Note: the PDK is modified. The flow below ran on IHP SG13G2 with a modified .lib file, in which the cells' delays, pin capacitances and power were randomly rescaled. The results are therefore not those of the original IHP SG13G2. The other PDK files (.lef, .gds, wire RC) are unchanged.

--- config.mk ---
export PLATFORM = ihp-sg13g2
export DESIGN_NAME = pixel_threshold_stream
export DESIGN_NICKNAME = d
export VERILOG_FILES = /design/src/rtl/pixel_threshold_stream.sv
export SDC_FILE = /design/constraint.sdc
export NUM_CORES = 1
export LEC_CHECK = 0
export BUFFER_PORTS_ARGS = -buffer_cell sg13g2_buf_1
export CAP_MARGIN = 20
export CORE_ASPECT_RATIO = 0.9
export CORE_UTILIZATION = 35
export DETAILED_ROUTE_END_ITERATION = 16
export GPL_TIMING_DRIVEN = 0
export LIB_FILES = /design/modified/sg13g2_stdcell_typ_1p20V_25C.lib
export PLACE_DENSITY = 0.5
export SLEW_MARGIN = 5
export SYNTH_ARGS = -nofsm -noshare
export SYNTH_HDL_FRONTEND = slang
export SYNTH_SLANG_ARGS = --single-unit
export TNS_END_PERCENT = 50
--- constraint.sdc ---
create_clock -name clk -period 2.85 [get_ports clk]
set_input_delay 0.1425 -clock clk [delete_from_list [all_inputs] [get_ports clk]]
set_output_delay 0.1425 -clock clk [all_outputs]
set_load 0.05 [all_outputs]
--- src/rtl/pixel_threshold_stream.sv ---
// pixel_threshold_stream
//   Streaming pixel threshold filter. Accepts one pixel per cycle over a
//   valid/ready handshake and applies one of four threshold modes against
//   lower/upper thresholds. The result is registered, so it appears one cycle
//   after accept. Config writes land in shadow registers and are committed to
//   the active set only at frame boundaries. A saturating per-frame count of
//   passing pixels is published when the last pixel of each frame is accepted.
//
// Ports
//   clk, rst           rising-edge clock, async active-high reset
//   cfg_we/addr/data   shadow config write (0 lo, 1 hi, 2 mode, 3 dropped)
//   in_valid/ready     input handshake; in_data pixel, in_last end of frame
//   out_valid/ready    output handshake; out_data filtered pixel,
//                      out_last end of frame, out_pass pass predicate
//   frame_count        passing-pixel count of the last completed frame
//   frame_done         one-cycle pulse when frame_count updates

module pixel_threshold_stream #(
    parameter int unsigned       DATA_W    = 8,
    parameter int unsigned       COUNT_W   = 20,
    parameter logic [DATA_W-1:0] THR_RESET = DATA_W'(8'h80)
) (
    input  logic               clk,
    input  logic               rst,
    input  logic               cfg_we,
    input  logic [1:0]         cfg_addr,
    input  logic [DATA_W-1:0]  cfg_data,
    input  logic               in_valid,
    output logic               in_ready,
    input  logic [DATA_W-1:0]  in_data,
    input  logic               in_last,
    output logic               out_valid,
    input  logic               out_ready,
    output logic [DATA_W-1:0]  out_data,
    output logic               out_last,
    output logic               out_pass,
    output logic [COUNT_W-1:0] frame_count,
    output logic               frame_done
);

    typedef enum logic [1:0] {
        ModeToZero    = 2'd0,
        ModeBinary    = 2'd1,
        ModeBand      = 2'd2,
        ModeInvBinary = 2'd3
    } mode_e;

    localparam logic [DATA_W-1:0]  PixMax = '1;
    localparam logic [COUNT_W-1:0] CntMax = '1;

    // Shadow (written by cfg port) and active (used by datapath) settings
    logic [DATA_W-1:0] lo_sh_q, hi_sh_q;
    mode_e             mode_sh_q;
    logic [DATA_W-1:0] lo_q, hi_q;
    mode_e             mode_q;

    logic               in_frame_q;
    logic [COUNT_W-1:0] acc_q;

    logic               accept;
    logic               commit;
    logic               pix_pass;
    logic [DATA_W-1:0]  pix_out;
    logic [COUNT_W-1:0] acc_next;

    // Single output register: free slot, or the occupant leaves this cycle
    assign in_ready = !out_valid || out_ready;
    assign accept   = in_valid && in_ready;

    // Commit on the last pixel of a frame, or on any idle cycle between frames
    assign commit = (accept && in_last) || (!in_frame_q && !accept);

    always_comb begin
        pix_pass = 1'b0;
        pix_out  = '0;
        unique case (mode_q)
            ModeToZero: begin
                pix_pass = in_data > lo_q;
                pix_out  = pix_pass ? in_data : '0;
            end
            ModeBinary: begin
                pix_pass = in_data > lo_q;
                pix_out  = pix_pass ? PixMax : '0;
            end
            ModeBand: begin
                // hi <= lo leaves an empty window, so nothing passes
                pix_pass = (in_data > lo_q) && (in_data <= hi_q);
                pix_out  = pix_pass ? in_data : '0;
            end
            ModeInvBinary: begin
                pix_pass = in_data <= lo_q;
                pix_out  = pix_pass ? PixMax : '0;
            end
        endcase
    end

    // Saturating increment of the running pass count
    always_comb begin
        acc_next = acc_q;
        if (pix_pass && (acc_q != CntMax)) begin
            acc_next = acc_q + COUNT_W'(1);
        end
    end

    // Shadow config registers
    always_ff @(posedge clk or posedge rst) begin
        if (rst) begin
            lo_sh_q   <= THR_RESET;
            hi_sh_q   <= PixMax;
            mode_sh_q <= ModeToZero;
        end else if (cfg_we) begin
            case (cfg_addr)
                2'd0:    lo_sh_q   <= cfg_data;
                2'd1:    hi_sh_q   <= cfg_data;
                2'd2:    mode_sh_q <= mode_e'(cfg_data[1:0]);
                default: ;
            endcase
        end
    end

    // Active config; nonblocking read of shadow means a same-cycle cfg write
    // waits for the following commit opportunity
    always_ff @(posedge clk or posedge rst) begin
        if (rst) begin
            lo_q   <= THR_RESET;
            hi_q   <= PixMax;
            mode_q <= ModeToZero;
        end else if (commit) begin
            lo_q   <= lo_sh_q;
            hi_q   <= hi_sh_q;
            mode_q <= mode_sh_q;
        end
    end

    // Output register stage
    always_ff @(posedge clk or posedge rst) begin
        if (rst) begin
            out_valid <= 1'b0;
            out_data  <= '0;
            out_last  <= 1'b0;
            out_pass  <= 1'b0;
        end else if (accept) begin
            out_valid <= 1'b1;
            out_data  <= pix_out;
            out_last  <= in_last;
            out_pass  <= pix_pass;
        end else if (out_ready) begin
            out_valid <= 1'b0;
        end
    end

    // Frame tracking and pass counter
    always_ff @(posedge clk or posedge rst) begin
        if (rst) begin
            in_frame_q  <= 1'b0;
            acc_q       <= '0;
            frame_count <= '0;
            frame_done  <= 1'b0;
        end else begin
            frame_done <= 1'b0;
            if (accept) begin
                in_frame_q <= !in_last;
                if (in_last) begin
                    frame_count <= acc_next;
                    acc_q       <= '0;
                    frame_done  <= 1'b1;
                end else begin
                    acc_q <= acc_next;
                end
            end
        end
    end

endmodule

--- ihp-sg13g2_excerpts/config.mk ---
# From ihp-sg13g2/config.mk (excerpt)
# The design's config.mk overrides what is set with ?=.
export DONT_USE_CELLS += \
sg13g2_lgcp_1 \
sg13g2_sighold \
sg13g2_slgcp_1 \
sg13g2_dfrbp_2
export IO_PLACER_V ?= Metal2
export IO_PLACER_H ?= Metal3
export MIN_ROUTING_LAYER    ?= Metal2
export MAX_ROUTING_LAYER    ?= Metal5
--- ihp-sg13g2_excerpts/tech.lef ---
# From ihp-sg13g2/lef/sg13g2_tech.lef (excerpt)
LAYER Metal2
  TYPE ROUTING ;
  DIRECTION VERTICAL ;
  PITCH 0.48 ;
  WIDTH 0.20 ;
END Metal2
LAYER Metal3
  TYPE ROUTING ;
  DIRECTION HORIZONTAL ;
  PITCH 0.42 ;
  WIDTH 0.20 ;
END Metal3
LAYER Metal4
  TYPE ROUTING ;
  DIRECTION VERTICAL ;
  PITCH 0.48 ;
  WIDTH 0.20 ;
END Metal4
LAYER Metal5
  TYPE ROUTING ;
  DIRECTION HORIZONTAL ;
  PITCH 0.42 ;
  WIDTH 0.20 ;
END Metal5
# From ihp-sg13g2/lef/sg13g2_stdcell.lef (excerpt)
SITE CoreSite
  CLASS CORE ;
  SIZE 0.48 BY 3.78 ;
END CoreSite
--- ihp-sg13g2_excerpts/setRC.tcl ---
# From ihp-sg13g2/setRC.tcl (excerpt)
# Resistance in kohm and capacitance in pF, per um of wire. Final timing uses extracted values instead.
set_layer_rc -layer Metal2 -resistance 2.53519E-03 -capacitance 1.69121E-04
set_layer_rc -layer Metal3 -resistance 1.54329E-03 -capacitance 1.82832E-04
set_layer_rc -layer Metal4 -resistance 6.31424E-04 -capacitance 1.66454E-04
set_layer_rc -layer Metal5 -resistance 6.84051E-04 -capacitance 8.57431E-05
set_wire_rc -signal -resistance 2.07259E-03 -capacitance 1.73072E-04
set_wire_rc -clock -resistance 2.48603E-03 -capacitance 1.44812E-04
--- ihp-sg13g2_excerpts/modified/cells.lib ---
/* Modified .lib (not the original IHP SG13G2 values) */
/* An excerpt, not the whole library; the values are the modified ones that the flow read. It holds,
   for a selection of cell families, the type with the most instances after synthesis. It also
   covers part of the worst setup path after synthesis. Delay tables are given for some arcs of that
   path, cut to the rows and columns near its slews and loads. Where several tables fit an arc's
   edges, the slowest sets its delay; tables that set no delay on this path are left out. Further
   tables are examples, with their first few index points only. Everything else is left out. */
/* /design/modified/sg13g2_stdcell_typ_1p20V_25C.lib (modified) */
library (sg13g2_stdcell_typ_1p20V_25C) {
  delay_model : table_lookup;
  capacitive_load_unit (1,pf);
  leakage_power_unit : "1pW";
  time_unit : "1ns";
  voltage_unit : "1V";
  nom_voltage : 1.2;
  power_lut_template (POWER_7x7ds1) {
    variable_1 : input_transition_time;
    variable_2 : total_output_net_capacitance;
  }
  lu_table_template (TIMING_DELAY_7x7ds1) {
    variable_1 : input_net_transition;
    variable_2 : total_output_net_capacitance;
  }
  power_lut_template (passive_POWER_7x1ds1) {
    variable_1 : input_transition_time;
  }
  cell (sg13g2_a21oi_1) {
    area : 9.072;
    cell_leakage_power : 203.769;
    pin (Y) {
      direction : "output";
      function : "!((A1*A2)+B1)";
      timing () {
        related_pin : "A2";
        timing_sense : negative_unate;
        timing_type : combinational;
        cell_rise (TIMING_DELAY_7x7ds1) {
          index_1 ("0.0186, 0.0966");
          index_2 ("0.001, 0.0234, 0.039");
          values ( \
            "0.036264, 0.123058, 0.182687", \
            "0.0548622, 0.14496, 0.204682" \
          );
        }
      }
    }
    pin (A1) {
      direction : "input";
      capacitance : 0.00325503;
    }
    pin (A2) {
      direction : "input";
      capacitance : 0.00329345;
    }
    pin (B1) {
      direction : "input";
      capacitance : 0.00310855;
    }
  }
  cell (sg13g2_and2_1) {
    area : 9.072;
    cell_leakage_power : 196.782;
    pin (X) {
      direction : "output";
      function : "(A*B)";
    }
    pin (A) {
      direction : "input";
      capacitance : 0.00239001;
    }
    pin (B) {
      direction : "input";
      capacitance : 0.00238395;
    }
  }
  cell (sg13g2_and4_2) {
    area : 16.3296;
    pin (X) {
      direction : "output";
      function : "(A*B*C*D)";
      timing () {
        related_pin : "B";
        timing_sense : positive_unate;
        timing_type : combinational;
        cell_rise (TIMING_DELAY_7x7ds1) {
          index_1 ("0.0186, 0.0966, 0.174");
          index_2 ("0.001, 0.0468");
          values ( \
            "0.165199, 0.270682", \
            "0.197982, 0.303395", \
            "0.22584, 0.332448" \
          );
        }
      }
    }
    pin (A) {
      direction : "input";
      capacitance : 0.00223125;
    }
    pin (B) {
      direction : "input";
      capacitance : 0.00234303;
    }
    pin (C) {
      direction : "input";
      capacitance : 0.00234097;
    }
    pin (D) {
      direction : "input";
      capacitance : 0.00234727;
    }
  }
  cell (sg13g2_buf_1) {
    area : 7.2576;
    cell_leakage_power : 242.697;
    pin (X) {
      direction : "output";
      function : "A";
    }
    pin (A) {
      direction : "input";
      capacitance : 0.00303294;
    }
  }
  cell (sg13g2_buf_4) {
    area : 14.5152;
    pin (X) {
      direction : "output";
      function : "A";
      timing () {
        related_pin : "A";
        timing_sense : positive_unate;
        timing_type : combinational;
        cell_fall (TIMING_DELAY_7x7ds1) {
          index_1 ("0.0186, 0.0966, 0.174");
          index_2 ("0.001, 0.0936");
          values ( \
            "0.057449, 0.116514", \
            "0.0918575, 0.151851", \
            "0.114563, 0.176475" \
          );
        }
      }
    }
    pin (A) {
      direction : "input";
      capacitance : 0.00496088;
    }
  }
  cell (sg13g2_dfrbpq_1) {
    area : 48.9888;
    cell_leakage_power : 827.036;
    pin (Q) {
      direction : "output";
      function : "IQ";
      timing () {
        related_pin : "CLK";
        timing_sense : non_unate;
        timing_type : rising_edge;
        cell_rise (TIMING_DELAY_7x7ds1) {
          index_1 ("0.0186, 0.0966");
          index_2 ("0.001, 0.0234, 0.039");
          values ( \
            "0.109418, 0.155089, 0.18541", \
            "0.135718, 0.181791, 0.212194" \
          );
        }
      }
    }
    pin (CLK) {
      direction : "input";
      capacitance : 0.00243732;
      internal_power () {
        rise_power (passive_POWER_7x1ds1) {
          index_1 ("0.0186, 0.0966, 0.174");
          values ( \
            "0.0169016, 0.0163106, 0.016351" \
          );
        }
      }
    }
    pin (D) {
      direction : "input";
      capacitance : 0.00124927;
    }
    pin (RESET_B) {
      direction : "input";
      capacitance : 0.00447626;
    }
    ff (IQ,IQN) {
      clear : "RESET_B'";
      clocked_on : "CLK";
      next_state : "D";
    }
  }
  cell (sg13g2_inv_1) {
    area : 5.4432;
    cell_leakage_power : 78.124;
    pin (Y) {
      direction : "output";
      function : "!(A)";
      timing () {
        related_pin : "A";
        timing_sense : negative_unate;
        timing_type : combinational;
        cell_rise (TIMING_DELAY_7x7ds1) {
          index_1 ("0.0186, 0.0966, 0.174");
          index_2 ("0.001, 0.0234");
          values ( \
            "0.0133671, 0.055183", \
            "0.0258917, 0.0827964", \
            "0.0321485, 0.10467" \
          );
        }
      }
    }
    pin (A) {
      direction : "input";
      capacitance : 0.00318287;
    }
  }
  cell (sg13g2_mux2_1) {
    area : 18.144;
    cell_leakage_power : 295.607;
    pin (X) {
      direction : "output";
      function : "(!S*A0)+(S*A1)";
      timing () {
        related_pin : "S";
        timing_sense : negative_unate;
        timing_type : combinational;
        when : "(A0 * !A1)";
        cell_fall (TIMING_DELAY_7x7ds1) {
          index_1 ("0.0186, 0.0966, 0.174");
          index_2 ("0.001, 0.0234, 0.039");
          values ( \
            "0.117816, 0.173981, 0.204689", \
            "0.146193, 0.202297, 0.233109", \
            "0.164276, 0.22028, 0.251218" \
          );
        }
      }
      internal_power () {
        related_pin : "S";
        rise_power (POWER_7x7ds1) {
          index_1 ("0.0186, 0.0966");
          index_2 ("0.001, 0.0234, 0.039");
          values ( \
            "0.0116183, 0.0121054, 0.0121406", \
            "0.0115014, 0.0119638, 0.0120386" \
          );
        }
      }
    }
    pin (A0) {
      direction : "input";
      capacitance : 0.00333666;
    }
    pin (A1) {
      direction : "input";
      capacitance : 0.00346153;
    }
    pin (S) {
      direction : "input";
      capacitance : 0.00606037;
    }
  }
  cell (sg13g2_nand2_1) {
    area : 7.2576;
    cell_leakage_power : 138.118;
    pin (Y) {
      direction : "output";
      function : "!(A*B)";
      internal_power () {
        related_pin : "B";
        rise_power (POWER_7x7ds1) {
          index_1 ("0.0186, 0.0966, 0.174");
          index_2 ("0.001, 0.0234, 0.039");
          values ( \
            "0.00255114, 0.0027441, 0.00271182", \
            "0.00235163, 0.00256606, 0.00257286", \
            "0.00250378, 0.00248541, 0.00253394" \
          );
        }
      }
    }
    pin (A) {
      direction : "input";
      capacitance : 0.00285707;
    }
    pin (B) {
      direction : "input";
      capacitance : 0.00294834;
    }
  }
  cell (sg13g2_nand4_1) {
    area : 10.8864;
    pin (Y) {
      direction : "output";
      function : "!(A*B*C*D)";
      timing () {
        related_pin : "D";
        timing_sense : negative_unate;
        timing_type : combinational;
        cell_fall (TIMING_DELAY_7x7ds1) {
          index_1 ("0.0186, 0.0966, 0.174");
          index_2 ("0.001, 0.0234");
          values ( \
            "0.0804676, 0.253063", \
            "0.10553, 0.281285", \
            "0.122705, 0.304033" \
          );
        }
      }
    }
    pin (A) {
      direction : "input";
      capacitance : 0.00284232;
    }
    pin (B) {
      direction : "input";
      capacitance : 0.00298024;
    }
    pin (C) {
      direction : "input";
      capacitance : 0.00299878;
    }
    pin (D) {
      direction : "input";
      capacitance : 0.00296935;
    }
  }
  cell (sg13g2_nor2_1) {
    area : 7.2576;
    cell_leakage_power : 101.996;
    pin (Y) {
      direction : "output";
      function : "!(A+B)";
      timing () {
        related_pin : "A";
        timing_sense : negative_unate;
        timing_type : combinational;
        cell_rise (TIMING_DELAY_7x7ds1) {
          index_1 ("0.0186, 0.0966");
          index_2 ("0.001, 0.0234, 0.039");
          values ( \
            "0.0356557, 0.146979, 0.223292", \
            "0.055769, 0.173434, 0.250003" \
          );
        }
      }
    }
    pin (A) {
      direction : "input";
      capacitance : 0.00340556;
    }
    pin (B) {
      direction : "input";
      capacitance : 0.00326935;
    }
  }
  cell (sg13g2_o21ai_1) {
    area : 9.072;
    cell_leakage_power : 271.01;
    pin (Y) {
      direction : "output";
      function : "!((A1+A2)*B1)";
      timing () {
        related_pin : "A2";
        timing_sense : negative_unate;
        timing_type : combinational;
        cell_rise (TIMING_DELAY_7x7ds1) {
          index_1 ("0.0186, 0.0966");
          index_2 ("0.001, 0.0234");
          values ( \
            "0.0672564, 0.248819", \
            "0.101082, 0.289791" \
          );
        }
      }
    }
    pin (A1) {
      direction : "input";
      capacitance : 0.00451788;
    }
    pin (A2) {
      direction : "input";
      capacitance : 0.0044764;
    }
    pin (B1) {
      direction : "input";
      capacitance : 0.0043009;
    }
  }
  cell (sg13g2_or2_1) {
    area : 9.072;
    pin (X) {
      direction : "output";
      function : "(A+B)";
      timing () {
        related_pin : "B";
        timing_sense : positive_unate;
        timing_type : combinational;
        cell_fall (TIMING_DELAY_7x7ds1) {
          index_1 ("0.0186, 0.0966, 0.174");
          index_2 ("0.001, 0.0234");
          values ( \
            "0.0989187, 0.173414", \
            "0.135674, 0.211164", \
            "0.161742, 0.238975" \
          );
        }
      }
    }
    pin (A) {
      direction : "input";
      capacitance : 0.00239469;
    }
    pin (B) {
      direction : "input";
      capacitance : 0.00222821;
    }
  }
  cell (sg13g2_or4_1) {
    area : 14.5152;
    cell_leakage_power : 249.459;
    pin (X) {
      direction : "output";
      function : "(A+B+C+D)";
    }
    pin (A) {
      direction : "input";
      capacitance : 0.00251021;
    }
    pin (B) {
      direction : "input";
      capacitance : 0.00242224;
    }
    pin (C) {
      direction : "input";
      capacitance : 0.00239046;
    }
    pin (D) {
      direction : "input";
      capacitance : 0.00231082;
    }
  }
  cell (sg13g2_xnor2_1) {
    area : 14.5152;
    cell_leakage_power : 366.162;
    pin (Y) {
      direction : "output";
      function : "!(A^B)";
      timing () {
        related_pin : "A";
        timing_sense : non_unate;
        timing_type : combinational;
        cell_rise (TIMING_DELAY_7x7ds1) {
          index_1 ("0.0186, 0.0966, 0.174");
          index_2 ("0.001, 0.0234");
          values ( \
            "0.0587478, 0.201328", \
            "0.0884928, 0.23607", \
            "0.106971, 0.266076" \
          );
        }
      }
    }
    pin (A) {
      direction : "input";
      capacitance : 0.00685858;
    }
    pin (B) {
      direction : "input";
      capacitance : 0.00620774;
    }
  }
}
The following results are with the modified .lib, not the original.
==> Cells and area after synthesis, for the excerpt's cell types <==
{ "synth_cell_usage": {"columns": ["lib_cell", "count", "total_area_um2"], "rows": [
  ["dfrbpq_1", 89, 4360.0],
  ["nand2_1", 64, 464.5],
  ["o21ai_1", 49, 444.5],
  ["mux2_1", 35, 635.0],
  ["inv_1", 29, 157.9],
  ["buf_1", 26, 188.7],
  ["a21oi_1", 25, 226.8],
  ["xnor2_1", 18, 261.3],
  ["nor2_1", 18, 130.6],
  ["nand4_1", 12, 130.6],
  ["and2_1", 10, 90.7],
  ["buf_4", 4, 58.1],
  ["or4_1", 3, 43.5],
  ["and4_2", 1, 16.3],
  ["or2_1", 1, 9.1],
  ["types not in the excerpt (19)", 121, 1342.1],
  ["all cells", 505, 8559.8]
]} }

==> Worst setup path after synthesis, arc by arc <==
No wires, ideal clock.
{ "synth_path_start": {"kind": "register to register", "launch_clk_at_ns": 0.0000} }
{ "synth_arcs": {"columns": ["lib_cell", "pins", "edge_in_out", "in_slew_ns", "output_load_pF", "arc_delay_ns", "t_out_ns"], "rows": [
  ["dfrbpq_1", "CLK->Q", "rise->rise", 0.0000, 0.0117, 0.1249, 0.1249],
  ["buf_8", "A->X", "rise->rise", 0.0407, 0.0276, 0.0709, 0.1957],
  ["and4_2", "B->X", "rise->rise", 0.0259, 0.0092, 0.1872, 0.3830],
  ["nand4_1", "D->Y", "rise->fall", 0.0575, 0.0048, 0.1221, 0.5051],
  ["buf_4", "A->X", "fall->fall", 0.0933, 0.0237, 0.1051, 0.6102],
  ["or2_1", "B->X", "fall->fall", 0.0324, 0.0048, 0.1179, 0.7281],
  ["buf_4", "A->X", "fall->fall", 0.0382, 0.0255, 0.0818, 0.8099],
  ["nor2_1", "A->Y", "fall->rise", 0.0320, 0.0062, 0.0651, 0.8750],
  ["nand4_1", "D->Y", "rise->fall", 0.0604, 0.0034, 0.1130, 0.9880],
  ["buf_2", "A->X", "fall->fall", 0.0938, 0.0190, 0.1111, 1.0991],
  ["a21oi_1", "A2->Y", "fall->rise", 0.0402, 0.0124, 0.0859, 1.1849],
  ["mux2_1", "S->X", "rise->fall", 0.0884, 0.0042, 0.1513, 1.3362],
  ["o21ai_1", "A2->Y", "fall->rise", 0.0333, 0.0012, 0.0756, 1.4118]
]} }
{ "synth_path_end": {"t_arrival_ns": 1.4118, "required_ns": 2.7581, "slack_ns": 1.3463} }

The following results are with the modified .lib, not the original.
==> summary.log <==
[synth] netlist area before placement 8560 sq um
[floorplan] die footprint 36600 sq um
[timing] Final TNS setup 0 ns
[synth] synthesized netlist cell count 505
[synth] Yosys warnings 1
[clocking] root cell of the clock tree sg13g2_buf_8
[final_layout] FF+latch area 4360 sq um
[final_layout] NumNets Final 646
[global_routing] overall overflow remaining after global route 0
[drt] number of antenna-violating nets in the routed design 0
[floorplan] number of placement rows 38
[global_routing] initial antenna violation count 0
[clocking] clock-pin slew reported for the worst setup and hold paths after clock tree synthesis 0.03 ns
[critical_path] Data arrival, critical path 2.08 ns
[timing] Final Cycle Share 0.655
[global_routing] via count of the first global-routing pass 4131
[synth] cell type contributing the most total cell area after synthesis sg13g2_dfrbpq_1
[drt] count of TritonRoute iterations in the first routing pass 4
[global_routing] first-pass GRT wire length 28100 um
[critical_path] Critical Path Source Type register
[timing] Worst Max-Slew Pin Slew 0.372 ns
[critical_path] WP data required 3.06 ns
[min_path] type of the tightest min-delay check input port to register
[run] number of maximum-capacitance constraint violations 0
[final_layout] fraction of final layout cells sized beyond drive strength 1 0.0510
[clocking] TritonCTS buffer count 17
[floorplan] top-level I/O count 57
[clocking] clock buffer depth 2
[synth] count of distinct cell types in the synthesized netlist 34
[pwr] largest vdd supply drop 10600 uV
[clocking] H-tree depth 4
[timing] final critical path time including I/O delays and setup 1.87 ns
[drt] wire length on Metal3 8520 um
[synth] biggest area contributors in the synthesized netlist sg13g2_dfrbpq_1, sg13g2_mux2_1, sg13g2_nand2_1, sg13g2_o21ai_1, sg13g2_xnor2_1
[clocking] number of setup buffers added after CTS 0
[floorplan] Starting Density 0.363
[synth] register bit total from synthesis 89
[timing] number of max-fanout violations in the final report 1
[global_routing] GRT Total Usage 0.0670
[synth] Compound-Gate Fraction of Synth Area 0.119
[synth] portion of the post-synthesis area used by sequential elements 0.509
[final_layout] multi-input combinational cell area 3740 sq um
[final_layout] most frequent cells in the layout sg13g2_buf_1, sg13g2_dfrbpq_1, sg13g2_nand2_1
[final_layout] area growth from synthesis to layout 18.4%
[critical_path] critical path start-end classification register to register
[drt] final routed DRC violation total 0
[drt] Metal4 wire length 250 um
[timing] Setup violations, final 0
[global_routing] pin count of the biggest net entering global routing 17
[placed_design] Port Buffers 55
[drt] vias after detailed routing 3918
[final_layout] fill cell instance count of the final layout 1451
[clocking] clk sinks 89
[placed_design] area of placed instances 9220 sq um
[synth] portion of netlist area occupied by mux cells 0.0742
[pwr] P_leak 1530 nW
[floorplan] width of the die 200 um
[timing] number of pins with negative max-slew slack in the final report 0
[timing] Max-slew headroom 0.851
[placed_design] Final HPWL DP 14000 um
[synth] simple-gate portion of the synthesized area 0.201
[clocking] CTS tree done
[floorplan] Die Span Y 183 um
[critical_path] worst-path maximum fanout 8
[drt] Iter 0 DRT Violations 146
[synth] portion of synthesized cell area occupied by the leading cell type 0.509
[critical_path] CP endpoint kind register
[outcome] violated checks fanout limit
[final_layout] Final Util 0.430
[synth] commonest register cell after synthesis sg13g2_dfrbpq_1
[pwr] power density over the cells 614 nW/um^2
[timing] count of endpoints failing hold in the final timing report 0
[final_layout] finished layout cell area 10100 sq um
[synth] net count after synthesis 529
[timing] Clock Skew 0.00540 ns
[timing] maximum clock frequency 536 MHz
[synth] dominant combinational cell family by area after synthesis simple AND/OR/NAND/NOR gates
[drt] Routed WL per cell 28.1 um
[outcome] outcome finished, violations left
[synth] synthesized area divided by synthesized cell count 17.0 sq um
[final_layout] most common library cell in the layout ignoring fill and taps sg13g2_buf_1
[drt] overall routed net length 17600 um
[synth] XOR/XNOR share of the synthesized area 0.0424
[drt] detail-routed via count per cell 6.25
[drt] Metal2 Wirelength 8850 um
[clocking] post-CTS sizing 0
[floorplan] Placeable Area 23600 sq um
[clocking] post-cts hold buffer count 7
[placed_design] RD Place Congestion 0.491
[timing] unrepaired setup endpoints after global routing no
[clocking] later-pin clock latency in the skew report 0.31 ns
[final_layout] total inserted antenna cells 0
[floorplan] num tapcells 0
final timing paths:
path,slack (ns),cells after the start,end,from
worst max-delay path,0.98,11,frame_count[0],acc_q[10]
worst min-delay path,0.02,2,hi_sh_q[1],cfg_data[1]
worst max register to register,0.98,11,frame_count[0],acc_q[10]
worst min register to register,0.20,2,out_data[5],out_data[5]
max in group asynchronous,2.06,6,out_last,rst
min in group asynchronous,0.18,3,frame_count[17],rst
cell type report:
cell class,count,area share
Buffer,35,0.0303
Clock buffer,24,0.0789
Inverter,29,0.0156
Multi-Input combinational cell,352,0.369
Sequential cell,89,0.430
Timing Repair Buffer,98,0.0764
where the power goes:
| part | total (mW) | internal [mW] | switching (mW) |
|---|---|---|---|
| logic | 1.02 | 0.469 | 0.552 |
| registers | 3.25 | 3.11 | 0.137 |
| clock network | 1.95 | 1.52 | 0.434 |
worst max-delay path: stages (launching register included):
cell             delay [ns]
sg13g2_dfrbpq_1        0.12
sg13g2_buf_4           0.10
sg13g2_and4_1          0.21
sg13g2_nand4_1         0.15
sg13g2_buf_2           0.13
sg13g2_or4_2           0.29
sg13g2_nand4_1         0.07
sg13g2_buf_4           0.10
sg13g2_buf_1           0.15
sg13g2_nand2_1         0.18
sg13g2_xnor2_1         0.16
sg13g2_o21ai_1         0.11
registers in the layout, indices dropped and copies added, names as in the netlist, 2 cells and up:
register,flops
out_data,8
acc_q,20
hi_q,8
hi_sh_q,8
mode_sh_q,2
mode_q,2
lo_sh_q,8
frame_count,20
lo_q,8
metrics by stage:
step	setup slack (ns)	total power, mW	hold slack, ns	instances
after floorplan	1.35	3.99	0.190	505
after global placement	1.11	4.24	0.191	560
after detailed placement	0.947	4.29	0.194	596
after CTS	0.994	6.26	0.000364	627
after global routing	0.856	6.41	0.0149	627
final	0.983	6.22	0.0168	627
logic make-up after synthesis:
| kind of cell | Yosys count |
|---|---|
| flip-flops | 89 |
| AND/OR/NAND/NOR | 189 |
| multiplexers | 35 |
| AO/OA/AOI/OAI | 103 |
| buffers and inverters | 64 |
| XOR/XNOR | 25 |
Yosys cell counts, types with 2 or more instances:
cell type	instances
sg13g2_a22oi_1	15
sg13g2_buf_2	4
sg13g2_inv_1	29
sg13g2_mux2_1	35
sg13g2_buf_4	4
sg13g2_nand2b_1	17
sg13g2_and3_1	2
sg13g2_a221oi_1	3
sg13g2_dfrbpq_1	89
sg13g2_nand3b_1	8
sg13g2_a21oi_1	25
sg13g2_and4_1	3
sg13g2_and2_1	10
sg13g2_nor2_1	18
sg13g2_nor2b_1	5
sg13g2_nand3_1	15
sg13g2_xor2_1	7
sg13g2_nand4_1	12
sg13g2_xnor2_1	18
sg13g2_o21ai_1	49
sg13g2_buf_1	26
sg13g2_nor3_1	13
sg13g2_nor4_1	12
sg13g2_or4_1	3
sg13g2_a21o_1	11
sg13g2_nand2_1	64
metal layers:
layer | global-route usage | part of all wire | vias up
Metal5 | 0 | 0 | -
Metal4 | 0.000599 | 0.014 | 0
Metal3 | 0.117 | 0.48 | 46
Metal2 | 0.153 | 0.50 | 1806
Metal1 | - | - | 2066
(Power assumes the default switching activity.)
